### config.mk
export PLATFORM = ihp-sg13g2
export DESIGN_NAME = bf16_div
export DESIGN_NICKNAME = d
export VERILOG_FILES = /design/src/rtl/bf16_pkg.sv /design/src/rtl/bf16_classify.sv /design/src/rtl/bf16_div.sv
export SDC_FILE = /design/constraint.sdc
export NUM_CORES = 1
export LEC_CHECK = 0
export BUFFER_PORTS_ARGS = -buffer_cell sg13g2_buf_2
export CAP_MARGIN = 20
export CORE_AREA = 30 30 145 148
export CTS_CLUSTER_DIAMETER = 200
export DETAILED_ROUTE_END_ITERATION = 16
export DIE_AREA = 0 0 175 178
export PLACE_DENSITY = 0.78
export SYNTH_ARGS = -nofsm -noshare
export SYNTH_HDL_FRONTEND = slang
export SYNTH_SLANG_ARGS = --single-unit
### constraint.sdc
create_clock -name i_clk -period 1.6 [get_ports i_clk]
set_clock_uncertainty 0.1 [all_clocks]
set_input_delay 0 -clock i_clk [delete_from_list [all_inputs] [get_ports i_clk]]
set_output_delay 0 -clock i_clk [all_outputs]
set_load 0.01 [all_outputs]
### src/rtl/bf16_pkg.sv
// -----------------------------------------------------------------------------
// bf16_pkg
// Shared definitions for the bfloat16 divider: the packed number format,
// special-value encodings, the divider FSM state type and the number of
// restoring-division iterations.
//
// Build option: BF16_DIV_ROUND_EN -- when defined, the divider runs one extra
// iteration to produce a guard bit and rounds to nearest-even; otherwise the
// quotient is truncated toward zero.
// -----------------------------------------------------------------------------
package bf16_pkg;

   typedef struct packed {
      logic       sign;
      logic [7:0] exp;
      logic [6:0] man;
   } bf16_t;

   localparam int          BF16_BIAS    = 127;
   localparam logic [7:0]  BF16_EXP_MAX = 8'hFF;
   localparam logic [15:0] BF16_QNAN    = 16'hFFFF;

   typedef enum logic [1:0] {
      IDLE   = 2'd0,
      DIVIDE = 2'd1,
      NORM   = 2'd2,
      DONE   = 2'd3
   } div_state_t;

`ifdef BF16_DIV_ROUND_EN
   // 9 quotient bits plus one guard bit
   localparam int BF16_DIV_ITER = 10;
`else
   localparam int BF16_DIV_ITER = 9;
`endif

endpackage

### src/rtl/bf16_classify.sv
// -----------------------------------------------------------------------------
// bf16_classify
// Combinational operand classifier for bfloat16 values. Subnormals (exponent
// field 0) are reported as zero, so they flush to zero downstream.
//
// Ports:
//   i_val      in  bf16_t  value to classify
//   o_is_neg   out 1       sign bit
//   o_is_zero  out 1       exponent field is 0
//   o_is_inf   out 1       exponent 255, mantissa 0
//   o_is_nan   out 1       exponent 255, mantissa nonzero
// -----------------------------------------------------------------------------
module bf16_classify
   import bf16_pkg::*;
(
   input  bf16_t i_val,
   output logic  o_is_neg,
   output logic  o_is_zero,
   output logic  o_is_inf,
   output logic  o_is_nan
);

   logic w_exp_max;

   assign w_exp_max = (i_val.exp == BF16_EXP_MAX);
   assign o_is_neg  = i_val.sign;
   assign o_is_zero = (i_val.exp == 8'h00);
   assign o_is_inf  = w_exp_max && (i_val.man == 7'h00);
   assign o_is_nan  = w_exp_max && (i_val.man != 7'h00);

endmodule

### src/rtl/bf16_div.sv
// -----------------------------------------------------------------------------
// bf16_div
// Sequential bfloat16 divider, c = a / b. Special operands resolve in the
// accept cycle; normal operands go through a restoring mantissa divider that
// produces one quotient bit per cycle, then a single normalisation cycle.
//
// Build option: BF16_DIV_ROUND_EN -- round-to-nearest-even (one extra
// iteration); undefined -> truncate toward zero.
//
// Ports:
//   i_clk        in  1   clock, rising edge
//   i_rst        in  1   asynchronous active-high reset
//   i_a          in  16  dividend, sampled on accept
//   i_b          in  16  divisor, sampled on accept
//   i_in_valid   in  1   operands present
//   o_in_ready   out 1   can accept (IDLE only)
//   o_c          out 16  quotient, stable while o_out_valid
//   o_out_valid  out 1   o_c is valid
//   i_out_ready  in  1   consumer takes o_c
// -----------------------------------------------------------------------------
module bf16_div
   import bf16_pkg::*;
(
   input  logic        i_clk,
   input  logic        i_rst,
   input  logic [15:0] i_a,
   input  logic [15:0] i_b,
   input  logic        i_in_valid,
   output logic        o_in_ready,
   output logic [15:0] o_c,
   output logic        o_out_valid,
   input  logic        i_out_ready
);

   localparam int         QW       = BF16_DIV_ITER;
   localparam logic [3:0] LAST_CNT = 4'(BF16_DIV_ITER - 1);

   bf16_t w_a;
   bf16_t w_b;
   logic  w_a_neg, w_a_zero, w_a_inf, w_a_nan;
   logic  w_b_neg, w_b_zero, w_b_inf, w_b_nan;

   assign w_a = bf16_t'(i_a);
   assign w_b = bf16_t'(i_b);

   bf16_classify u_class_a (
      .i_val     (w_a),
      .o_is_neg  (w_a_neg),
      .o_is_zero (w_a_zero),
      .o_is_inf  (w_a_inf),
      .o_is_nan  (w_a_nan)
   );

   bf16_classify u_class_b (
      .i_val     (w_b),
      .o_is_neg  (w_b_neg),
      .o_is_zero (w_b_zero),
      .o_is_inf  (w_b_inf),
      .o_is_nan  (w_b_nan)
   );

   div_state_t        r_state;
   div_state_t        w_state_next;
   logic              r_sign;
   logic signed [9:0] r_exp;
   logic [7:0]        r_mb;
   logic [8:0]        r_rem;
   logic [QW-1:0]     r_q;
   logic [3:0]        r_cnt;
   logic [15:0]       r_c;

   logic              w_accept;
   logic              w_sign;
   logic              w_special;
   logic [15:0]       w_special_c;
   logic signed [9:0] w_exp_in;

   assign w_accept = i_in_valid && o_in_ready;
   assign w_sign   = w_a_neg ^ w_b_neg;

   // Priority: invalid operations first, then infinities, then zeros.
   always_comb begin
      w_special   = 1'b1;
      w_special_c = BF16_QNAN;
      if (w_a_nan || w_b_nan || (w_a_zero && w_b_zero) || (w_a_inf && w_b_inf))
         w_special_c = BF16_QNAN;
      else if (w_b_zero || w_a_inf)
         w_special_c = {w_sign, BF16_EXP_MAX, 7'h00};
      else if (w_a_zero || w_b_inf)
         w_special_c = 16'h0000;
      else
         w_special = 1'b0;
   end

   // The quotient is scaled by 2^8, so bias-1 here and +1 when q's top bit is
   // set puts the exponent right for both quotient ranges (0.5,1) and [1,2).
   assign w_exp_in = 10'({2'b00, w_a.exp}) - 10'({2'b00, w_b.exp}) + 10'(BF16_BIAS - 1);

   // ---------------------------------------------------------------------
   // Restoring division step. r_rem holds the partial remainder already
   // shifted for the next compare; it always stays below 2*mb, so a
   // successful subtraction leaves a value that fits in 8 bits.
   // ---------------------------------------------------------------------
   logic       w_ge;
   logic [7:0] w_diff;
   logic [8:0] w_rem_next;

   assign w_ge       = (r_rem >= {1'b0, r_mb});
   assign w_diff     = r_rem[7:0] - r_mb;
   assign w_rem_next = w_ge ? {w_diff, 1'b0} : {r_rem[7:0], 1'b0};

   // ---------------------------------------------------------------------
   // Normalisation of the finished quotient
   // ---------------------------------------------------------------------
   logic              w_top;
   logic [6:0]        w_man;
   logic              w_carry;
   logic signed [9:0] w_exp_n;
   logic [15:0]       w_norm_c;
`ifdef BF16_DIV_ROUND_EN
   logic [6:0]        w_man_t;
   logic              w_guard;
   logic              w_sticky;
   logic              w_inc;
`endif

   always_comb begin
      w_top = r_q[QW-1];
`ifdef BF16_DIV_ROUND_EN
      w_man_t  = w_top ? r_q[8:2] : r_q[7:1];
      w_guard  = w_top ? r_q[1] : r_q[0];
      // bits below the guard, including any non-zero final remainder
      w_sticky = (w_top & r_q[0]) | (r_rem != 9'd0);
      w_inc    = w_guard & (w_sticky | w_man_t[0]);
      {w_carry, w_man} = {1'b0, w_man_t} + {7'd0, w_inc};
`else
      w_man   = w_top ? r_q[7:1] : r_q[6:0];
      w_carry = 1'b0;
`endif
      w_exp_n = r_exp + 10'(w_top) + 10'(w_carry);
      if (w_exp_n >= 10'sd255)
         w_norm_c = {r_sign, BF16_EXP_MAX, 7'h00};
      else if (w_exp_n <= 10'sd0)
         w_norm_c = 16'h0000;
      else
         w_norm_c = {r_sign, w_exp_n[7:0], w_man};
   end

   // ---------------------------------------------------------------------
   // FSM: state register / next state / outputs
   // ---------------------------------------------------------------------
   always_ff @(posedge i_clk or posedge i_rst) begin
      if (i_rst)
         r_state <= IDLE;
      else
         r_state <= w_state_next;
   end

   always_comb begin
      w_state_next = r_state;
      case (r_state)
         IDLE:    if (w_accept) w_state_next = w_special ? DONE : DIVIDE;
         DIVIDE:  if (r_cnt == LAST_CNT) w_state_next = NORM;
         NORM:    w_state_next = DONE;
         DONE:    if (i_out_ready) w_state_next = IDLE;
         default: w_state_next = IDLE;
      endcase
   end

   always_comb begin
      o_in_ready  = (r_state == IDLE);
      o_out_valid = (r_state == DONE);
   end

   // ---------------------------------------------------------------------
   // Datapath registers
   // ---------------------------------------------------------------------
   always_ff @(posedge i_clk or posedge i_rst) begin
      if (i_rst) begin
         r_sign <= 1'b0;
         r_exp  <= '0;
         r_mb   <= '0;
         r_rem  <= '0;
         r_q    <= '0;
         r_cnt  <= '0;
         r_c    <= '0;
      end else begin
         case (r_state)
            IDLE: begin
               if (w_accept) begin
                  r_sign <= w_sign;
                  r_exp  <= w_exp_in;
                  r_mb   <= {1'b1, w_b.man};
                  r_rem  <= {2'b01, w_a.man};
                  r_q    <= '0;
                  r_cnt  <= '0;
                  if (w_special)
                     r_c <= w_special_c;
               end
            end
            DIVIDE: begin
               r_rem <= w_rem_next;
               r_q   <= {r_q[QW-2:0], w_ge};
               r_cnt <= r_cnt + 4'd1;
            end
            NORM:    r_c <= w_norm_c;
            default: ;
         endcase
      end
   end

   assign o_c = r_c;

endmodule

### ihp-sg13g2_excerpts/config.mk
# Excerpt of ihp-sg13g2/config.mk
# The design's config.mk overrides what is set with ?=.
export DONT_USE_CELLS += \
sg13g2_lgcp_1 \
sg13g2_sighold \
sg13g2_slgcp_1 \
sg13g2_dfrbp_2
export CORE_MARGIN ?= 17.5
export PLACE_DENSITY ?= 0.65
export MIN_ROUTING_LAYER    ?= Metal2
export MAX_ROUTING_LAYER    ?= Metal5
### ihp-sg13g2_excerpts/tech.lef
# Excerpt of ihp-sg13g2/lef/sg13g2_tech.lef
LAYER Metal2
  TYPE ROUTING ;
  DIRECTION VERTICAL ;
  PITCH 0.48 ;
  WIDTH 0.20 ;
END Metal2
LAYER Metal3
  TYPE ROUTING ;
  DIRECTION HORIZONTAL ;
  PITCH 0.42 ;
  WIDTH 0.20 ;
END Metal3
LAYER Metal4
  TYPE ROUTING ;
  DIRECTION VERTICAL ;
  PITCH 0.48 ;
  WIDTH 0.20 ;
END Metal4
LAYER Metal5
  TYPE ROUTING ;
  DIRECTION HORIZONTAL ;
  PITCH 0.42 ;
  WIDTH 0.20 ;
END Metal5
# Excerpt of ihp-sg13g2/lef/sg13g2_stdcell.lef
SITE CoreSite
  CLASS CORE ;
  SIZE 0.48 BY 3.78 ;
END CoreSite
### ihp-sg13g2_excerpts/setRC.tcl
# Excerpt of ihp-sg13g2/setRC.tcl
# Resistance in kohm and capacitance in pF, per um of wire. Final timing uses extracted values instead.
set_layer_rc -layer Metal2 -resistance 2.53519E-03 -capacitance 1.69121E-04
set_layer_rc -layer Metal3 -resistance 1.54329E-03 -capacitance 1.82832E-04
set_layer_rc -layer Metal4 -resistance 6.31424E-04 -capacitance 1.66454E-04
set_layer_rc -layer Metal5 -resistance 6.84051E-04 -capacitance 8.57431E-05
set_wire_rc -signal -resistance 2.07259E-03 -capacitance 1.73072E-04
set_wire_rc -clock -resistance 2.48603E-03 -capacitance 1.44812E-04
### ihp-sg13g2_excerpts/cells.lib
/* An excerpt, not the whole library; the values are those that the flow read. It holds, for a
   selection of cell families, the type with the most total area after synthesis of the first run.
   Some cells of the worst setup path after synthesis of the first run are included. Delay tables
   are given for some arcs of that path. Where several tables fit an arc's edges, the slowest sets
   its delay; tables that set no delay on this path are left out. Everything else is left out. */
/* ihp-sg13g2/lib/sg13g2_stdcell_typ_1p20V_25C.lib */
library (sg13g2_stdcell_typ_1p20V_25C) {
  delay_model : table_lookup;
  capacitive_load_unit (1,pf);
  leakage_power_unit : "1pW";
  time_unit : "1ns";
  voltage_unit : "1V";
  nom_temperature : 25;
  nom_voltage : 1.2;
  operating_conditions (sg13g2_stdcell_typ_1p20V_25C) {
    process : 1;
    temperature : 25;
    voltage : 1.2;
  }
  lu_table_template (TIMING_DELAY_7x7ds1) {
    variable_1 : input_net_transition;
    variable_2 : total_output_net_capacitance;
  }
  cell (sg13g2_a221oi_1) {
    area : 14.5152;
    pin (Y) {
      direction : "output";
      function : "!((A1*A2)+(B1*B2)+C1)";
      timing () {
        related_pin : "A2";
        timing_sense : negative_unate;
        timing_type : combinational;
        when : "(A1 * B1 * !B2 * !C1)";
        cell_rise (TIMING_DELAY_7x7ds1) {
          index_1 ("0.0186, 0.0966, 0.174, 0.3294, 0.6408, 1.263, 2.5074");
          index_2 ("0.001, 0.0234, 0.039, 0.0648, 0.108, 0.18, 0.3");
          values ( \
            "0.118621, 0.318279, 0.455509, 0.682144, 1.06126, 1.69295, 2.74547", \
            "0.148888, 0.349803, 0.48724, 0.714417, 1.09371, 1.72585, 2.77782", \
            "0.16945, 0.373222, 0.510878, 0.738071, 1.11769, 1.74922, 2.80309", \
            "0.200227, 0.415539, 0.554807, 0.782205, 1.16219, 1.79458, 2.84683", \
            "0.241427, 0.486626, 0.633852, 0.867223, 1.24912, 1.88153, 2.93511", \
            "0.2868, 0.592015, 0.759565, 1.01333, 1.41199, 2.05194, 3.10514", \
            "0.339234, 0.742133, 0.949066, 1.24206, 1.68704, 2.36914, 3.44898" \
          );
        }
      }
    }
    pin (A1) {
      direction : "input";
      capacitance : 0.00296655;
    }
    pin (A2) {
      direction : "input";
      capacitance : 0.00300247;
    }
    pin (B1) {
      direction : "input";
      capacitance : 0.00292453;
    }
    pin (B2) {
      direction : "input";
      capacitance : 0.00302059;
    }
    pin (C1) {
      direction : "input";
      capacitance : 0.0028559;
    }
  }
  cell (sg13g2_a22oi_1) {
    area : 10.8486;
    cell_leakage_power : 138.865;
    pin (Y) {
      direction : "output";
      function : "!((A1*A2)+(B1*B2))";
    }
    pin (A1) {
      direction : "input";
      capacitance : 0.00310361;
    }
    pin (A2) {
      direction : "input";
      capacitance : 0.00309569;
    }
    pin (B1) {
      direction : "input";
      capacitance : 0.00303787;
    }
    pin (B2) {
      direction : "input";
      capacitance : 0.00301539;
    }
  }
  cell (sg13g2_dfrbpq_1) {
    area : 48.9888;
    cell_leakage_power : 510.516;
    pin (Q) {
      direction : "output";
      function : "IQ";
    }
    pin (CLK) {
      direction : "input";
      capacitance : 0.00276968;
    }
    pin (D) {
      direction : "input";
      capacitance : 0.00141962;
    }
    pin (RESET_B) {
      direction : "input";
      capacitance : 0.00508666;
    }
    ff (IQ,IQN) {
      clear : "RESET_B'";
      clocked_on : "CLK";
      next_state : "D";
    }
  }
  cell (sg13g2_nand2_1) {
    area : 7.2576;
    cell_leakage_power : 81.2456;
    pin (Y) {
      direction : "output";
      function : "!(A*B)";
      timing () {
        related_pin : "B";
        timing_sense : negative_unate;
        timing_type : combinational;
        cell_fall (TIMING_DELAY_7x7ds1) {
          index_1 ("0.0186, 0.0966, 0.174, 0.3294, 0.6408, 1.263, 2.5074");
          index_2 ("0.001, 0.0234, 0.039, 0.0648, 0.108, 0.18, 0.3");
          values ( \
            "0.0350609, 0.128175, 0.191859, 0.297118, 0.473446, 0.766725, 1.25585", \
            "0.0596944, 0.16506, 0.229528, 0.335047, 0.5114, 0.805367, 1.2942", \
            "0.0739712, 0.196359, 0.264002, 0.370969, 0.547623, 0.84148, 1.33094", \
            "0.0923331, 0.247586, 0.323694, 0.43819, 0.618674, 0.913244, 1.40263", \
            "0.116725, 0.327295, 0.421046, 0.55329, 0.750662, 1.05624, 1.54838", \
            "0.151386, 0.445147, 0.56843, 0.735453, 0.970356, 1.31214, 1.83084", \
            "0.202186, 0.606791, 0.781096, 1.00635, 1.30755, 1.72415, 2.31785" \
          );
        }
      }
    }
    pin (A) {
      direction : "input";
      capacitance : 0.00288593;
    }
    pin (B) {
      direction : "input";
      capacitance : 0.00297812;
    }
  }
  cell (sg13g2_o21ai_1) {
    area : 9.072;
    cell_leakage_power : 126.64;
    pin (Y) {
      direction : "output";
      function : "!((A1+A2)*B1)";
    }
    pin (A1) {
      direction : "input";
      capacitance : 0.00337155;
    }
    pin (A2) {
      direction : "input";
      capacitance : 0.0033406;
    }
    pin (B1) {
      direction : "input";
      capacitance : 0.00320963;
    }
  }
  cell (sg13g2_or2_1) {
    area : 9.072;
    pin (X) {
      direction : "output";
      function : "(A+B)";
      timing () {
        related_pin : "A";
        timing_sense : positive_unate;
        timing_type : combinational;
        cell_rise (TIMING_DELAY_7x7ds1) {
          index_1 ("0.0186, 0.0966, 0.174, 0.3294, 0.6408, 1.263, 2.5074");
          index_2 ("0.001, 0.0234, 0.039, 0.0648, 0.108, 0.18, 0.3");
          values ( \
            "0.0563667, 0.122341, 0.165774, 0.237463, 0.357008, 0.555979, 0.887581", \
            "0.0935304, 0.160028, 0.203514, 0.275138, 0.394738, 0.594669, 0.925671", \
            "0.117497, 0.184864, 0.228309, 0.299867, 0.419418, 0.618627, 0.95038", \
            "0.152188, 0.221451, 0.264793, 0.336617, 0.45612, 0.655116, 0.987167", \
            "0.198737, 0.275622, 0.318411, 0.389313, 0.508599, 0.707384, 1.03908", \
            "0.261431, 0.350174, 0.393657, 0.464476, 0.583084, 0.781821, 1.1128", \
            "0.339497, 0.449747, 0.495955, 0.566761, 0.686559, 0.884863, 1.21571" \
          );
        }
      }
    }
    pin (A) {
      direction : "input";
      capacitance : 0.00246875;
    }
    pin (B) {
      direction : "input";
      capacitance : 0.00229712;
    }
  }
}
-- The excerpt's cells in the synthesized netlist of the first run
- instances and area (library cell ; count ; area (µm²)):
    dfrbpq_1 ; 59 ; 2890.3
    a22oi_1 ; 44 ; 477.3
    o21ai_1 ; 46 ; 417.3
    nand2_1 ; 50 ; 362.9
    a221oi_1 ; 6 ; 87.1
    or2_1 ; 4 ; 36.3
    other types (28) ; 278 ; 2759.7
    all cells ; 487 ; 7031.0

-- Cell delays on the worst setup path before layout of the first run
Ideal clock, no wire load.
- path type: register to register
- clock arrival at the launching flip-flop: 0.0000 ns
- arcs (library cell ; pins ; edge in and out ; slew at the input (ns) ; fanout ; load (pF) ; arc delay (ns) ; output arrival (ns)):
    dfrbpq_1 ; CLK->Q ; rise->rise ; 0.0000 ; 5 ; 0.0166 ; 0.1926 ; 0.1926
    nor2b_1 ; B_N->Y ; rise->rise ; 0.0769 ; 1 ; 0.0035 ; 0.1114 ; 0.3040
    o21ai_1 ; A1->Y ; rise->fall ; 0.0539 ; 3 ; 0.0110 ; 0.1026 ; 0.4066
    a221oi_1 ; A2->Y ; fall->rise ; 0.0854 ; 3 ; 0.0089 ; 0.2156 ; 0.6223
    or2_1 ; A->X ; rise->rise ; 0.1804 ; 3 ; 0.0108 ; 0.1483 ; 0.7706
    a221oi_1 ; A1->Y ; rise->fall ; 0.0577 ; 1 ; 0.0055 ; 0.0901 ; 0.8607
    a21oi_2 ; B1->Y ; fall->rise ; 0.0849 ; 8 ; 0.0238 ; 0.1344 ; 0.9951
    nand2_1 ; B->Y ; rise->fall ; 0.1297 ; 1 ; 0.0050 ; 0.0862 ; 1.0813
    xor2_1 ; B->X ; fall->fall ; 0.0533 ; 1 ; 0.0032 ; 0.1008 ; 1.1820
    o21ai_1 ; A2->Y ; fall->rise ; 0.0458 ; 1 ; 0.0014 ; 0.0717 ; 1.2537
- data arrival time: 1.2537 ns
- required time: 1.3699 ns
- slack: 0.1162 ns

==> metrics.cfg, run 1 <==
[run_status]
outcome = finished with violations
violations = fanout limit, setup timing

[setup_path]
endpoint_kind = register
cp.arrival_ns = 1.72
path_cells = nor2b_2, o21ai_1, a221oi_1, or2_1, a221oi_1, a21oi_2, nand2_2, xor2_1, o21ai_1
critPathBufInv = 0
crit_type = reg -> reg
crit_required_ns = 1.70
cp_top_family = compound AO/OA/AOI/OAI gates
crit_slowest_cell = a21oi_2
startpoint_type = register
crit_fanout = 8
slowest_delay_ns = 0.24

[layout]
area_growth_pct = 23.3
diodes = 0
nets = 653
n_fill_cell = 669
drive_above_1_share_pct = 16.5
fin_util_pct = 64.5

[synthesis]
synth_top_area_share_pct = 41.1
ys_types = 34
syn_area_um2 = 7030
synth_area_leaders = dfrbpq_1 (41%), a22oi_1 (6.8%), o21ai_1 (5.9%)
ys_seq_elements = 59
syn_inst = 487
synth_nets = 523
synth_top_area_cell = dfrbpq_1
yosysWarnings = 1
ys_seq_area_share_pct = 41.1
avgSynthCellArea_um2 = 14.4

[timing]
drv_fanout = 1
setup_viol_count_final = 7
max_freq_ghz = 0.615
final.setup.worst_slack_ns = -0.0268
slew_headroom_pct = 82.6
period_needed_ns = 1.63
slew_violations = 0
finalHoldViolCount = 0
fin_crit_sh_pct = 102
worst_pin_slew_ns = 0.437
rsz0062_at_grt = yes

[power]
power_leakage_nw = 357
power_density_nw_per_um2 = 820
max-vdd-ir-drop_mv = 9.78

[global_routing]
grt_max_degree = 17
antenna_found_initial = 0
grt_pass1_wl_um = 23500
grt_overflow = 0
grt_pass1_vias = 3803
track_usage_pct = 6.41

[floorplan]
row_count = 31
die_w_um = 175
tap_cells = 0
ioPinCount = 54
fp.coreArea_um2 = 13400
die_area_um2 = 31200
fp.dieH_um = 178
initial_core_util_pct = 52.3

[detailed_routing]
wl_per_cell_um = 23.6
antenna_left = 0
via_per_inst = 6.23
first_pass_iters = 4
drc = 0
drtIter0Drc = 243
routed_wl_um = 14600
via_count = 3865

[clock_network]
h-tree-depth = 4
cts_tree = built
cts_made_buffers = 17
clock-sinks = 59
clockBufferDepth = 2
clkTransAtPathRegs_ns = 0.03
root_buffer = buf_4
insertion_delay_ns = 0.33

[placement]
hpwlAfterDp_um = 11000
port_buffers = 53
pre_cts_slack_ns = -0.0171
gp_congestion = 0.516

[job]
max_cap_viol_count = 0

[min_path]
min_path_type = in -> reg

[cells by family (layout without fill, tap and decap cells)]
group | count (synthesis) | after routing | share of synthesized area [%]
flops | 59 | 59 | 41.1
buf+inv | 80 | 213 | 7.92
simple gates | 179 | 179 | 22.5
compound gates | 120 | 120 | 17.5
mux | 17 | 17 | 4.39
xor+xnor | 32 | 32 | 6.61
[worst paths after layout]
check / slack [ns] / cells past startpoint / startpoint / end
worst max-delay path: -0.03 / 9 / r_rem[1]$_DFFE_PP0P_ / r_rem[1]$_DFFE_PP0P_
worst min register to register: 0.19 / 2 / o_c[0]$_DFFE_PP0P_ / o_c[0]$_DFFE_PP0P_
worst max register to register: -0.03 / 9 / r_rem[1]$_DFFE_PP0P_ / r_rem[1]$_DFFE_PP0P_
max in group asynchronous: 0.67 / 5 / i_rst / r_mb[2]$_DFFE_PP0P_
min in group asynchronous: 0.23 / 3 / i_rst / r_exp[5]$_DFFE_PP0P_
worst min-delay path: 0.02 / 4 / i_a[10] / r_exp[3]$_DFFE_PP0P_
[where the power goes]
group | internal (W) | switching (W) | total [W]
registers | 0.00299 | 0.000392 | 0.00339
clock network | 0.000760 | 0.000432 | 0.00119
logic | 0.00120 | 0.00134 | 0.00253
total | 0.00495 | 0.00216 | 0.00711
[layout make-up]
class	count	area, um^2	area share (%)
repair buffers	140	1400	16.2
clock buffers	17	392	4.52
inverters	51	281	3.24
clock inverters	5	27.2	0.314
multi-input cells	348	3670	42.3
flip-flops and latches	59	2900	33.4
[worst reg2reg max path, stage by stage, from the launching register on]
cell and delay [ns]:
dfrbpq_2 0.20, nor2b_2 0.12, o21ai_1 0.11, a221oi_1 0.21
or2_1 0.13, a221oi_1 0.10, a21oi_2 0.24, nand2_2 0.10
xor2_1 0.11, o21ai_1 0.08
[Yosys cell counts, drive strengths merged]
| master | n |
|---|---|
| and4 | 3 |
| mux2 | 17 |
| a21oi | 19 |
| nand2b | 14 |
| and2 | 4 |
| nand3 | 12 |
| nor4 | 13 |
| and3 | 2 |
| or4 | 1 |
| nor3 | 19 |
| nand2 | 50 |
| inv | 51 |
| xnor2 | 23 |
| nand4 | 6 |
| o21ai | 46 |
| nand3b | 2 |
| dfrbpq | 59 |
| xor2 | 9 |
| or3 | 3 |
| buf | 29 |
| nor2 | 35 |
| or2 | 4 |
| a22oi | 44 |
| nor2b | 11 |
| a21o | 5 |
| a221oi | 6 |
[layout by cell type, fill, tap and decap left out, drive strengths merged, types with 17 or more instances in the layout]
cell type	instances
mux2	17
nor3	19
buf	127
nand2	50
xnor2	23
dfrbpq	59
dlygate4sd3	30
nor2	35
a22oi	44
inv	56
o21ai	46
a21oi	19
[repair_timing]
item / in CTS / in global routing
endpoints found under the setup margin: 1 / 21
pin swaps: 1 / 8
hold buffers: 30 / 0
hold endpoints to repair: 28 / 0
setup buffers: 0 / 6
resized for setup: 0 / 17
[layer usage]
metal | routed length [um] | track usage (%) | vias to the layer above | part of all wire [%]
Metal3 | 6340 | 9.96 | 116 | 43
Metal1 | - | - | 1991 | -
Metal4 | 546 | 0 | 3 | 3.7
Metal2 | 7690 | 16.4 | 1755 | 53
Metal5 | 42 | 0 | - | 0.29
[per-stage QoR]
| step | TNS [ns] | hold slack [ns] | cell area [um^2] | total power [W] | std cells |
|---|---|---|---|---|---|
| CTS | 0 | 0.0103 | 8520 | 0.00701 | 614 |
| floorplan | 0 | -0.0210 | 7030 | 0.00503 | 487 |
| global route | -0.995 | 0.0284 | 8670 | 0.00756 | 620 |
| detailed placement | -0.0304 | 0.0549 | 7620 | 0.00573 | 562 |
| finish | -0.106 | 0.0191 | 8670 | 0.00711 | 620 |
| global placement | 0 | 0.0530 | 7620 | 0.00563 | 562 |
[registers in the layout, summed over array words and instances, names as in the netlist]
signal / cells
r_q: 9
r_exp: 10
r_sign: 1
r_cnt: 4
r_mb: 8
r_rem: 9
o_c: 16
r_state: 2
(Power assumes the default switching activity.)
==> inputs of run 2 (changes only) <==
--- a/config.mk
+++ b/config.mk
@@ -11,7 +11,7 @@
 export CTS_CLUSTER_DIAMETER = 200
 export DETAILED_ROUTE_END_ITERATION = 16
 export DIE_AREA = 0 0 175 178
-export PLACE_DENSITY = 0.78
+export PLACE_DENSITY_LB_ADDON = 0.15
 export SYNTH_ARGS = -nofsm -noshare
 export SYNTH_HDL_FRONTEND = slang
 export SYNTH_SLANG_ARGS = --single-unit
==> run 2 against run 1 <==
Compared with the run above: the flow finishes with violations (fanout limit); sequential share of layout area about the same; critical endpoint is now r_exp[9]$_DFFE_PP0P_; count of clock-buffer cells in the layout stayed put; clock power is essentially flat; design area up 0.19%; non-clock buffer count unchanged; largest cell class unchanged; via count is 1.9% lower; combinational power about the same; register-to-register slack improved by 0.06 ns; worst hold slack worse by 0.0051 ns.
==> metrics.cfg, run 2 (synthesis gave the netlist of run 1 again) <==
[run_status]
outcome = finished with violations
violations = fanout limit

[clock_network]
clockBufferDepth = 2  ; unchanged
cts_tree = built
clock-sinks = 59  ; unchanged
root_buffer = buf_4
h-tree-depth = 4  ; unchanged
insertion_delay_ns = 0.32  ; about the same
clkTransAtPathRegs_ns = 0.03  ; about the same
cts_made_buffers = 17  ; unchanged

[setup_path]
timing.reg2reg.setup_slack_ns = 0.03  ; +0.06 ns
r2r_cells = 9  ; unchanged
cp.arrival_ns = 1.69  ; -0.03 ns
r2r_start = r_rem[1]$_DFFE_PP0P_
r2r_end = r_rem[2]$_DFFE_PP0P_
crit_type = in -> reg
endpoint_kind = register
crit_fanout = 6  ; -2
startpoint_type = input port
crit_required_ns = 1.71  ; about the same

[min_path]
hold_end = r_exp[5]$_DFFE_PP0P_
hp-start = i_a[12]
whs_path_depth = 5  ; +1
min_path_type = in -> reg

[layout]
fin_util_pct = 64.6  ; +0.12 points
final_cell_mix = buf_2 (61), dfrbpq_1 (55), inv_1 (54), buf_1 (47), o21ai_1 (46)
layout_commonest_cell = buf_2
area_growth_pct = 23.5
seqCellArea_um2 = 2900  ; about the same
multi_input_area_um2 = 3670  ; about the same
largest_register_ffs = 16  ; unchanged
diodes = 0  ; unchanged
nets = 653  ; unchanged
layoutNonFillerInstCount = 620  ; unchanged
drive_above_1_share_pct = 17.3  ; +0.81 points
n_fill_cell = 712  ; +6.4%
design_area_um2 = 8690  ; +0.19%

[power]
power_leakage_nw = 349  ; -2.3%
power_density_nw_per_um2 = 815  ; -0.59%
max-vdd-ir-drop_mv = 13.9  ; +42%
finalPower_w = 0.00708  ; -0.40%

[detailed_routing]
first_pass_iters = 4  ; unchanged
via_per_inst = 6.11  ; -1.9%
drtIter0Drc = 227  ; -6.6%
via_count = 3790  ; -1.9%
wl_per_cell_um = 23.5  ; -0.46%
antenna_left = 0  ; unchanged
routed_wl_um = 14600  ; -0.46%
drc = 0  ; unchanged

[timing]
finalHoldViolCount = 0  ; unchanged
worst_pin_slew_ns = 0.410  ; -0.0277 ns
fin_crit_sh_pct = 98.8  ; -2.9 points
slew_headroom_pct = 83.7  ; +1.1 points
rsz0062_at_grt = yes
drv_fanout = 1  ; unchanged
period_needed_ns = 1.58  ; -0.0458 ns
max_freq_ghz = 0.633  ; +2.9%
setup_viol_count_final = 0  ; -7
slew_violations = 0  ; unchanged

[global_routing]
antenna_found_initial = 0  ; unchanged
grt_pass1_wl_um = 23100  ; -1.6%
grt_pass1_vias = 3815  ; +0.32%
track_usage_pct = 6.36  ; -0.041 points
grt_max_degree = 17  ; unchanged
grt_overflow = 0  ; unchanged

[floorplan]
fp.coreArea_um2 = 13400  ; unchanged
die_w_um = 175  ; unchanged
row_count = 31  ; unchanged
die_area_um2 = 31200  ; unchanged
fp.dieH_um = 178  ; unchanged
ioPinCount = 54  ; unchanged
tap_cells = 0  ; unchanged
initial_core_util_pct = 52.3  ; unchanged

[placement]
dp_cells = 561  ; -0.18%
hpwlAfterDp_um = 11000  ; about the same
place_area_um2 = 7620  ; about the same
gp_congestion = 0.521  ; +1.0%
port_buffers = 53  ; unchanged

[job]
max_cap_viol_count = 0  ; unchanged

[run 2: per-layer routing]
| layer | routed length, um | track usage (%) |
|---|---|---|
| Metal4 | 514 | 0.174 |
| Metal2 | 7670 | 15.7 |
| Metal5 | 17 | 0 |
| Metal3 | 6350 | 10.2 |
[run 2: repair_timing]
action                                 CTS  global route
setup buffers                            0             7
hold buffers                            31             0
endpoints found under the hold margin   28             0
setup endpoints to repair                0            20
gates resized for setup                  0            23
[run 2: power breakdown]
group          internal [W]  switching, W
sequential          0.00300      0.000380
clock              0.000760      0.000434
combinational       0.00121       0.00131
[run 2: how the worst max path moves through the flow]
| stage | from | endpoint | depth (start not counted) |
|---|---|---|---|
| after floorplan | r_rem[1]$_DFFE_PP0P_ | r_rem[1]$_DFFE_PP0P_ | 9 |
| after global placement | i_a[7] | r_exp[8]$_DFFE_PP0P_ | 12 |
| after detailed placement | i_a[7] | r_exp[8]$_DFFE_PP0P_ | 12 |
| after CTS | i_a[7] | r_exp[9]$_DFFE_PP0P_ | 12 |
| after global routing | r_rem[1]$_DFFE_PP0P_ | r_rem[1]$_DFFE_PP0P_ | 9 |
| final | i_a[7] | r_exp[9]$_DFFE_PP0P_ | 13 |
[run 2: critical path: stages]
cell	delay (ns)
buf_2	0.07
nand2b_2	0.13
a221oi_1	0.15
buf_2	0.14
nor4_2	0.05
nor3_2	0.16
buf_2	0.15
nand2_1	0.08
nand3_1	0.10
o21ai_1	0.08
a21o_1	0.13
a22oi_1	0.08
dlygate4sd3_1	0.38
[run 2: cell type report]
type                    count  share of cell area [%]
inverters                  51                    3.24
clock buffers              17                    4.51
flip-flops and latches     59                    33.4
clock inverters             5                   0.313
repair buffers            140                    16.3
multi-input cells         348                    42.3
[run 2: through the flow]
step / setup WS [ns] / setup TNS, ns / hold WS (ns)
after floorplan: 0.116 / 0 / -0.0210
after global placement: 0.0595 / 0 / 0.0728
after detailed placement: -0.0111 / -0.0111 / 0.0736
after CTS: 0.0229 / 0 / 0.00299
after global routing: -0.0655 / -0.385 / 0.0378
final: 0.0190 / 0 / 0.0140
